`config.mk`:
```
export PLATFORM = asap7
export DESIGN_NAME = pcm_to_i2s
export DESIGN_NICKNAME = d
export VERILOG_FILES = /design/src/rtl/pcm_to_i2s.sv
export SDC_FILE = /design/constraint.sdc
export NUM_CORES = 1
export LEC_CHECK = 0
export ABC_AREA = 1
export BUFFER_PORTS_ARGS = -buffer_cell BUFx2_ASAP7_75t_R
export CAP_MARGIN = 30
export CORE_MARGIN = 1.5
export CORE_UTILIZATION = 40
export CORNER = BC
export DETAILED_ROUTE_END_ITERATION = 8
export PLACE_DENSITY = 0.61
export SLEW_MARGIN = 20
export SYNTH_ARGS = -nofsm -noshare
export SYNTH_HDL_FRONTEND = slang
export SYNTH_SLANG_ARGS = --single-unit
```
`constraint.sdc`:
```
# times in ps, capacitances in fF
create_clock -name clk -period 240 [get_ports clk]
set_clock_uncertainty 5 [all_clocks]
set_input_delay 24 -clock clk [delete_from_list [all_inputs] [get_ports clk]]
set_output_delay 24 -clock clk [all_outputs]
set_load 2 [all_outputs]
```
`src/rtl/pcm_to_i2s.sv`:
```
// PCM-to-I2S serializer: 2-entry stereo sample FIFO feeding an I2S master (sck = clk/2).
// Define PCM_TO_I2S_UNDERFLOW_REPEAT_EN to resend the last popped sample on underflow instead of zeros.
module pcm_to_i2s #(
  parameter int NUMBER_OF_BITS = 16,
  parameter int SLOT_BITS      = 32
) (
  input  logic                      clk,
  input  logic                      rst_n,
  input  logic                      enable,
  input  logic                      s_valid,
  input  logic [NUMBER_OF_BITS-1:0] s_left,
  input  logic [NUMBER_OF_BITS-1:0] s_right,
  output logic                      s_ready,
  output logic                      sck,
  output logic                      ws,
  output logic                      sd,
  output logic                      underflow
);

  localparam int              CW   = $clog2(2 * SLOT_BITS);
  localparam int              W    = 2 * NUMBER_OF_BITS;
  localparam logic [CW-1:0]   LAST = CW'(2 * SLOT_BITS - 1);
  localparam logic [CW-1:0]   SLOT = CW'(SLOT_BITS);
  localparam logic [CW-1:0]   NB   = CW'(NUMBER_OF_BITS);

  logic [W-1:0]              r_mem [2];
  logic                      r_wptr;
  logic                      r_rptr;
  logic [1:0]                r_count;
  logic                      r_ready;
  logic                      r_sck;
  logic                      r_ws;
  logic                      r_sd;
  logic                      r_underflow;
  logic [CW-1:0]             r_cnt;
  logic [NUMBER_OF_BITS-1:0] r_sh_l;
  logic [NUMBER_OF_BITS-1:0] r_sh_r;

  logic                      w_push;
  logic                      w_fall;
  logic                      w_wrap;
  logic                      w_pop;
  logic                      w_empty_wrap;
  logic [1:0]                w_count_nxt;
  logic [CW-1:0]             w_cnt_nxt;
  logic                      w_ws_nxt;
  logic [CW-1:0]             w_pos;
  logic                      w_data_pos;
  logic [W-1:0]              w_fill;
  logic [W-1:0]              w_load;

  assign w_push       = s_valid && r_ready;
  assign w_fall       = enable && r_sck;
  assign w_wrap       = w_fall && (r_cnt == LAST);
  assign w_pop        = w_wrap && (r_count != 2'd0);
  assign w_empty_wrap = w_wrap && (r_count == 2'd0);

  always_comb begin
    w_count_nxt = r_count;
    case ({w_push, w_pop})
      2'b10:   w_count_nxt = r_count + 2'd1;
      2'b01:   w_count_nxt = r_count - 2'd1;
      default: w_count_nxt = r_count;
    endcase
  end

  always_comb begin
    w_cnt_nxt  = (r_cnt == LAST) ? '0 : r_cnt + 1'b1;
    w_ws_nxt   = (w_cnt_nxt >= SLOT);
    w_pos      = w_ws_nxt ? (w_cnt_nxt - SLOT) : w_cnt_nxt;
    w_data_pos = (w_pos != '0) && (w_pos <= NB);
  end

`ifdef PCM_TO_I2S_UNDERFLOW_REPEAT_EN
  logic [W-1:0] r_last;

  always_ff @(posedge clk or negedge rst_n) begin
    if (!rst_n) begin
      r_last <= '0;
    end else if (w_pop) begin
      r_last <= r_mem[r_rptr];
    end
  end

  assign w_fill = r_last;
`else
  assign w_fill = '0;
`endif

  assign w_load = w_pop ? r_mem[r_rptr] : w_fill;

  always_ff @(posedge clk) begin
    if (w_push) begin
      r_mem[r_wptr] <= {s_left, s_right};
    end
  end

  always_ff @(posedge clk or negedge rst_n) begin
    if (!rst_n) begin
      r_wptr  <= 1'b0;
      r_rptr  <= 1'b0;
      r_count <= 2'd0;
      r_ready <= 1'b0;
    end else begin
      if (w_push) r_wptr <= ~r_wptr;
      if (w_pop)  r_rptr <= ~r_rptr;
      r_count <= w_count_nxt;
      r_ready <= (w_count_nxt != 2'd2);
    end
  end

  // ws/sd are only updated on the sck 1->0 edge so they are settled at every sck rise.
  always_ff @(posedge clk or negedge rst_n) begin
    if (!rst_n) begin
      r_sck       <= 1'b0;
      r_ws        <= 1'b0;
      r_sd        <= 1'b0;
      r_cnt       <= LAST;
      r_sh_l      <= '0;
      r_sh_r      <= '0;
      r_underflow <= 1'b0;
    end else begin
      r_underflow <= w_empty_wrap;
      if (!enable) begin
        r_sck <= 1'b0;
        r_ws  <= 1'b0;
        r_sd  <= 1'b0;
        r_cnt <= LAST;
      end else begin
        r_sck <= ~r_sck;
        if (r_sck) begin
          r_cnt <= w_cnt_nxt;
          r_ws  <= w_ws_nxt;
          r_sd  <= 1'b0;
          if (w_wrap) begin
            r_sh_l <= w_load[W-1:NUMBER_OF_BITS];
            r_sh_r <= w_load[NUMBER_OF_BITS-1:0];
          end else if (w_data_pos) begin
            if (!w_ws_nxt) begin
              r_sd   <= r_sh_l[NUMBER_OF_BITS-1];
              r_sh_l <= r_sh_l << 1;
            end else begin
              r_sd   <= r_sh_r[NUMBER_OF_BITS-1];
              r_sh_r <= r_sh_r << 1;
            end
          end
        end
      end
    end
  end

  assign s_ready   = r_ready;
  assign sck       = r_sck;
  assign ws        = r_ws;
  assign sd        = r_sd;
  assign underflow = r_underflow;

endmodule

```
==> impl_metrics.toml, run 1 <==
[outcome]
status = "finished, final reports clean"

[power_and_ir_drop]
p_leak_nw = 49.4
seqPwrFrac_pct = 44.0
p_total_mw = 3.22
power.switching_mw = 1.19
cellPowerDensity_nw_per_um2 = 34600
intPower_mw = 2.03
comb_power_share_pct = 45.0
swShare_pct = 37.1
vdd_drop_max_uv = 6880
pwr-share-clk_pct = 11.0

[detailed_routing]
vias = 5370
ant_nets = 0
wl_per_cell_um = 1.72
wl_mm = 1.45
avgViaCountPerCell = 6.38
firstDrtPassIters = 5
drc = 0
drtIter0Drc = 126

[worst_setup_path]
timing.reg2reg.setup_slack_ps = 14
startpoint_type = "register"
worstSetupEndpointType = "register"
reg2regPathDepth = 7
path_max_fanout = 44
regToRegEndpoint = "r_mem[1][3]"
r2r-start = "s_ready"
worstSetupPathType = "reg -> reg"
crit_required_ps = 277
crit_arrival_ps = 264

[run]
max_cap_viol_count = 0

[timing]
maxSlewViolCount = 0
period_share_pct = 94.3
hold_viol_final = 0
rsz0062_at_grt = "false"
fin_ws_ps = 13.7
relSlewSlack_pct = 69.0
fin_hold_ws_ps = 1.92
tns_ps = 0
tightest_slew_ps = 99.2
max_freq_mhz = 4420
setup_viol = 0
min_period_ps = 226

[synthesis]
netlist_top_cells_area = "DFFHQNx1 24%, DFFASRHQNx1 23%, AOI21x1 11%"
synth_commonest_cells = "74 x AO21x1, 74 x AOI21x1, 64 x DFFHQNx1"
syn_avg_cell_area_sq_um = 0.137
synth_cells = 575
ys_seq_area_share_pct = 46.2
netlist_area_sq_um = 79.0
synth_top_area_cell = "DFFHQNx1"
async_flop_share_pct = 42.3
yosysTopAreaCellShare_pct = 23.6
ys_ff_latch = 111
ys.flop_type = "DFFHQNx1"
ys_types = 30
yosys_warnings = 1

[final_layout]
layoutNonFillerInstCount = 842
antenna_cells = 0
area_growth_pct = 17.9
finalInstanceArea_sq_um = 93.2
final_core_utilization_pct = 48.2
drive_gt1_share_pct = 31.1
final_nets = 771

[grt]
grt_pass1_wl_mm = 2.40
grt_pass1_vias = 5117
grtUsageTotal_pct = 6.28
grt_overflow = 0
grt_max_degree = 50

[cts]
clock_latency_ps = 50
cts_resized = 0
cts.sinks = 111
clkTransAtPathRegs_ps = 23
clock-root-buffer = "BUFx4"
cts_buffer_depth = 2
numCtsBuffers = 9
cts_max_level = 3
cts_tree = "done"

[placed_design]
place_area_sq_um = 85.6
place_hpwl_um = 972
numPortBuffers = 40
dp.cells = 743
gp_congestion = 0.536
post-place-ws_ps = 29.1

[min_path]
min_from = "enable"
hp-class = "in -> reg"
holdPathEnd = "sck"
holdPathStages = 3

[floorplanning]
die_area_sq_um = 291
die_h_um = 17.1
design.core.area_sq_um = 193
initial_core_util_pct = 40.9
ios = 41
die_w_um = 17.1
rows = 51
==> metal layers <==
| metal | vias to the layer above | share of wire, % | track usage [%] | routed length (um) |
|---|---|---|---|---|
| M7 | - | 0 | 0 | 0 |
| M5 | 0 | 3.0 | 2.08 | 44 |
| M1 | 2169 | - | - | - |
| M6 | 0 | 0 | 0 | 0 |
| M2 | 2969 | 44 | 15.6 | 643 |
| M4 | 32 | 5.9 | 1.47 | 85 |
| M3 | 200 | 46 | 11.6 | 672 |
==> placed cells by master, fill, tap and decap left out, drive strengths merged, types with 35 or more instances in the layout <==
cell type and n:
DFFHQN 64, AOI21 74, TIEHI 47, OA21 35
AO21 74, DFFASRHQN 47, AND3 49, BUF 156
NOR2 42, INV 56, NAND2 47
==> flip-flops by register name, summed over array words and instances (netlist names), 2 cells and up <==
signal	cells
r_cnt	6
r_sh_l	16
r_sh_r	16
r_mem	64
r_count	2
==> power groups by stage <==
stage,combinational (mW),sequential (mW),clock [mW]
global route,1.53,1.43,0.379
finish,1.45,1.42,0.354
floorplan,1.31,1.42,0
detailed placement,1.42,1.44,0
global placement,1.41,1.44,0
CTS,1.45,1.42,0.360
==> worst max-delay path, stage by stage, from the launching register on <==
cell	delay, ps
DFFASRHQNx1	45
INVx2	11
AND2x4	26
INVx1	11
OR2x2	20
BUFx6f	19
NAND2x1	20
OA21x2	18
==> timing repair <==
item | in CTS | in global routing
setup buffers | 0 | 0
endpoints found under the hold margin | 94 | 13
hold buffers | 70 | 13
==> worst max path at each step <==
stage | slack, ps | end | cells past startpoint | startpoint
after floorplan | 50 | r_sh_l[14] | 7 | r_cnt[5]
after global placement | 31 | r_mem[1][6] | 7 | s_ready
after detailed placement | 29 | r_mem[1][4] | 7 | s_ready
after CTS | 32 | s_ready | 8 | r_cnt[5]
after global routing | 14 | r_mem[1][4] | 7 | s_ready
final | 14 | r_mem[1][3] | 7 | s_ready
==> area by class of cell <==
cell class	count	area, sq um
clock inverters	3	0.248
fillers	993	100
well taps	102	2.97
clock buffers	13	1.25
tie cells	47	2.06
inverters	53	2.41
repair buffers	143	10.9
multi-input cells	370	36.8
flip-flops and latches	111	36.5
==> cell families after synthesis <==
kind of cell,count (synthesis),synth area share (%)
AND/OR/NAND/NOR,160,18.7
flip-flops,111,46.2
buffers and inverters,93,7.16
AO/OA/AOI/OAI,207,27.3
XOR/XNOR,3,0.609
other,1,0.0554
Note: power is estimated with default switching activity, not from simulation.
==> inputs of run 2 (changes only) <==
ABC_AREA = default   (was 1)
==> impl_metrics.toml, run 2 <==
[outcome]
status = "finished, final reports clean"

[final_layout]
final_nets = 714
antenna_cells = 0
largest_reg_flops = 64
final_common_cell = "BUFx2"
area_growth_pct = 18.5
seqCellArea_sq_um = 36.5
drive_gt1_share_pct = 42.6
top_register = "r_mem"
layoutNonFillerInstCount = 783
final_cell_mix = "111 x BUFx2, 74 x NAND2x1, 65 x OA21x2"
multi_input_area_sq_um = 35.0
final_core_utilization_pct = 48.7
nFillCells = 942
top_regs = "r_mem x64, r_sh_l x16, r_sh_r x16"

[power_and_ir_drop]
intPower_mw = 2.12
vdd_drop_max_uv = 6750
pwr-share-clk_pct = 13.6
power.switching_mw = 1.03
p_leak_nw = 50.6
cellPowerDensity_nw_per_um2 = 34800
p_total_mw = 3.15
comb_power_share_pct = 39.4
seqPwrFrac_pct = 47.0
swShare_pct = 32.6

[timing]
maxSlewViolCount = 0
period_share_pct = 92.5
rsz0062_at_grt = "false"
hold_viol_final = 0
min_period_ps = 222
setup_viol = 0
tightest_slew_ps = 84.4
max_freq_mhz = 4500
fin_hold_ws_ps = 3.55
tns_ps = 0
relSlewSlack_pct = 73.6

[floorplanning]
die_area_sq_um = 283
die_w_um = 16.8
initial_core_util_pct = 41.1
design.core.area_sq_um = 186
rows = 50
ios = 41
die_h_um = 16.8

[cts]
clock_latency_ps = 52
numCtsBuffers = 9
clkTransAtPathRegs_ps = 23
cts_max_level = 3
cts.sinks = 111
clock-root-buffer = "BUFx4"
cts_buffer_depth = 2
cts_tree = "done"
cts_resized = 0

[detailed_routing]
wl_mm = 1.28
avgViaCountPerCell = 6.24
drc = 0
wl_per_cell_um = 1.64
vias = 4884
firstDrtPassIters = 3
ant_nets = 0
drtIter0Drc = 86

[worst_setup_path]
path_max_fanout = 16
worst_path_largest_cell_delay_ps = 66
startpoint = "sck"
cp_slowest_cell = "DFFASRHQNx1"
startpoint_type = "register"
crit_required_ps = 282
crit_arrival_ps = 264
worstSetupEndpointType = "register"
worstSetupPathType = "reg -> reg"
r2r-start = "sck"
crit_path_cell_trace = "OR5x1, OA21x2, OR2x2, AO32x1"

[synthesis]
synth_most_common_cell = "NAND2x1"
synth_commonest_cells = "74 x NAND2x1, 65 x OA21x2, 64 x DFFHQNx1"
ys_ff_latch = 111
ys_types = 27
syn_avg_cell_area_sq_um = 0.144
synth_cells = 529
yosysTopAreaCellShare_pct = 24.4
netlist_area_sq_um = 76.4
yosys_warnings = 1
ys.flop_type = "DFFHQNx1"
ys_seq_area_share_pct = 47.8
netlist_top_cells_area = "DFFHQNx1 24%, DFFASRHQNx1 23%, OA21x2 8.7%"
synth_top_area_cell = "DFFHQNx1"
async_flop_share_pct = 42.3

[grt]
grt_pass1_vias = 4764
grt_max_degree = 34
grt_pass1_wl_mm = 2.20
grt_overflow = 0
grtUsageTotal_pct = 5.82

[run]
max_cap_viol_count = 0

[placed_design]
numPortBuffers = 40
gp_congestion = 0.545
place_hpwl_um = 882
dp.cells = 698

[min_path]
min_from = "enable"
hp-class = "in -> reg"
-- run 2: cell count changes in the layout (fill, tap and decap cells not counted), sizes merged, moves of 4 or more --
| cell | before | now |
|---|---|---|
| AND2 | 4 | 37 |
| AOI22 | 0 | 30 |
| OR3 | 0 | 4 |
| NAND2 | 47 | 74 |
| AND3 | 49 | 2 |
| INV | 56 | 48 |
| AO21 | 74 | 35 |
| OA21 | 35 | 65 |
| AOI21 | 74 | 1 |
| NOR2 | 42 | 0 |
| AOI211 | 1 | 15 |
| BUF | 156 | 142 |
| XNOR2 | 2 | 8 |
| OR2 | 15 | 33 |
-- run 2: metrics by stage --
step / setup WS (ps) / area (sq um)
after global placement: 25.3 / 83.4
after floorplan: 27.2 / 78.4
final: 17.9 / 90.5
after CTS: 20.5 / 90.5
after detailed placement: 23.7 / 83.4
after global routing: 13.4 / 90.5
-- run 2: layout make-up --
class                           instances  area share (%)
Tie cell                               47            2.27
Tap cell                              100            3.22
Sequential cell                       111            40.3
Clock buffer                           13            1.92
Multi-Input combinational cell        335            38.7
Timing Repair Buffer                  129            11.1
Inverter                               45            2.18
Clock inverter                          3           0.306
-- run 2: logic make-up (layout without fill, tap and decap cells) --
kind of cell	Yosys count	after routing	synth area share, %
other cells	1	47	0.0573
buf+inv	82	190	6.38
compound gates	170	170	25.8
flops	111	111	47.8
simple gates	157	157	18.3
xor+xnor	8	8	1.68
-- run 2: worst paths after layout --
path / to / slack, ps / depth (start not counted)
hold reg to reg: r_sh_r[2] / 33 / 1
min in group asynchronous: r_sh_r[7] / 6 / 4
hold / removal: r_cnt[0] / 4 / 4
setup reg to reg: r_sh_r[0] / 18 / 4
max in group asynchronous: r_cnt[3] / 188 / 4
setup / recovery: r_sh_r[0] / 18 / 4
-- run 2: power by group through the flow --
stage                     registers, mW  clock network [mW]  logic [mW]
final                              1.48               0.428        1.24
after CTS                          1.48               0.437        1.25
after global routing               1.50               0.455        1.31
after floorplan                    1.48                   0        1.11
after detailed placement           1.51                   0        1.22
after global placement             1.51                   0        1.21
-- run 2: routing by layer --
metal	wire (um)	share of wire (%)	track usage [%]
M2	597	46	14.2
M3	585	46	10.8
M4	69	5.4	1.97
M5	32	2.5	1.53
M6	0	0	0
M7	0	0	0
-- run 2: worst max-delay path: cells and delay by family (launching register included) --
kind	cells	cell delay, ps
AOI/OAI and AO/OA	2	54
DFF	1	66
and+or+nand+nor	2	87
-- run 2: timing repair --
action / CTS / global route
setup buffers: 0 / 0
hold buffers: 69 / 0
endpoints found under the hold margin: 84 / 0
==> inputs of run 3 (changes only) <==
PLACE_DENSITY = 0.6   (was 0.61)
==> impl_metrics.toml, run 3 (synthesis results as in run 2) <==
[timing]
hold_viol_final = 0
maxSlewViolCount = 0
tightest_slew_ps = 79.0
rsz0062_at_grt = "false"
min_period_ps = 220
relSlewSlack_pct = 75.3
setup_viol = 0
tns_ps = 0
period_share_pct = 91.7
max_freq_mhz = 4540

[grt]
grt_max_degree = 34
grtUsageTotal_pct = 5.80
grt_pass1_vias = 4801
grt_overflow = 0
grt_pass1_wl_mm = 2.20

[outcome]
status = "finished, final reports clean"

[worst_setup_path]
worst_path_largest_cell_delay_ps = 54
path_buf_inv = 0
crit_arrival_ps = 262
crit_required_ps = 281
startpoint_type = "register"
path_depth = 4
crit_path_cell_trace = "OR5x1, OR4x1, AND2x4, AO32x1"
worstSetupEndpointType = "register"
path_max_fanout = 16
reg2regPathDepth = 4
cpLargestDelayFamily = "simple AND/OR/NAND/NOR gates"
worstSetupPathType = "reg -> reg"
cp_slowest_cell = "DFFASRHQNx1"

[detailed_routing]
wl_mm = 1.28
ant_nets = 0
avgViaCountPerCell = 6.27
drtIter0Drc = 74
vias = 4917
firstDrtPassIters = 4
drc = 0
wl_per_cell_um = 1.64

[floorplanning]
die_area_sq_um = 283
initial_core_util_pct = 41.1
rows = 50
die_w_um = 16.8
die_h_um = 16.8
design.core.area_sq_um = 186
ios = 41

[power_and_ir_drop]
cellPowerDensity_nw_per_um2 = 34700
seqPwrFrac_pct = 46.7
swShare_pct = 32.2
p_leak_nw = 50.9
intPower_mw = 2.13
pwr-share-clk_pct = 13.4
power.switching_mw = 1.02
vdd_drop_max_uv = 7050
comb_power_share_pct = 39.8

[final_layout]
layoutNonFillerInstCount = 784
seqCellArea_sq_um = 36.5
final_cell_mix = "112 x BUFx2, 74 x NAND2x1, 65 x OA21x2"
final_common_cell = "BUFx2"
top_register = "r_mem"
largest_reg_flops = 64
final_nets = 715
multi_input_area_sq_um = 35.0
area_growth_pct = 18.8
drive_gt1_share_pct = 42.7
nFillCells = 953
top_regs = "r_mem x64, r_sh_l x16, r_sh_r x16"
antenna_cells = 0

[cts]
clkTransAtPathRegs_ps = 23
cts.sinks = 111
clock-root-buffer = "BUFx4"
cts_buffer_depth = 2
clock_latency_ps = 50
cts_tree = "done"
cts_max_level = 3
numCtsBuffers = 9

[placed_design]
numPortBuffers = 40
place_hpwl_um = 884
dp.cells = 698
gp_congestion = 0.551

[run]
max_cap_viol_count = 0

[min_path]
hp-class = "in -> async"
## run 3: stage by stage
stage | power (mW) | util, % | cell area, sq um | worst slack [ps] | hold WS (ps)
after floorplan | 2.59 | - | 78.4 | 27.2 | -6.79
after global placement | 2.72 | 45.0 | 83.6 | 29.1 | 33.2
after detailed placement | 2.73 | 45.0 | 83.6 | 26.0 | 33.1
after CTS | 3.17 | 48.8 | 90.7 | 21.6 | 1.54
after global routing | 3.26 | 48.8 | 90.7 | 15.7 | 1.43
final | 3.15 | 48.8 | 90.7 | 19.8 | 2.88
## run 3: final timing paths
kind                            startpoint  slack, ps         to
worst max-delay path              r_cnt[1]         20  r_sh_l[0]
worst min-delay path                 rst_n          3   r_cnt[0]
worst max register to register    r_cnt[1]         20  r_sh_l[0]
worst min register to register   r_sh_r[2]         33  r_sh_r[2]
max in group asynchronous            rst_n        170  r_sh_r[1]
min in group clk                    enable          4   r_cnt[0]
## run 3: timing repair
item,CTS,global route
resized for setup,0,0
setup buffers,0,0
endpoints found under the hold margin,94,0
hold buffers,70,0
## run 3: cell type report
class | instances | area share, %
Tap cell | 100 | 3.21
Multi-Input combinational cell | 335 | 38.6
Tie cell | 47 | 2.27
Sequential cell | 111 | 40.2
Clock buffer | 14 | 2.04
Clock inverter | 2 | 0.145
Timing Repair Buffer | 130 | 11.3
Inverter | 45 | 2.17
## run 3: power groups by stage
stage | clock network (mW) | registers [mW] | logic, mW
final | 0.422 | 1.47 | 1.25
after global routing | 0.446 | 1.49 | 1.32
after CTS | 0.430 | 1.47 | 1.26
after detailed placement | 0 | 1.50 | 1.23
after global placement | 0 | 1.50 | 1.22
after floorplan | 0 | 1.48 | 1.11
## run 3: routing by layer
layer / track usage [%] / up-vias / wire, um
M2: 14.4 / 2730 / 596
M7: 0 / - / 0
M1: - / 2006 / -
M3: 10.6 / 151 / 577
M6: 0 / 0 / 0
M5: 1.89 / 0 / 35
M4: 1.55 / 30 / 74
## run 3: tightest hold or removal path, delay by kind of cell
family,cells,cell delay [ps]
buf+inv,4,54
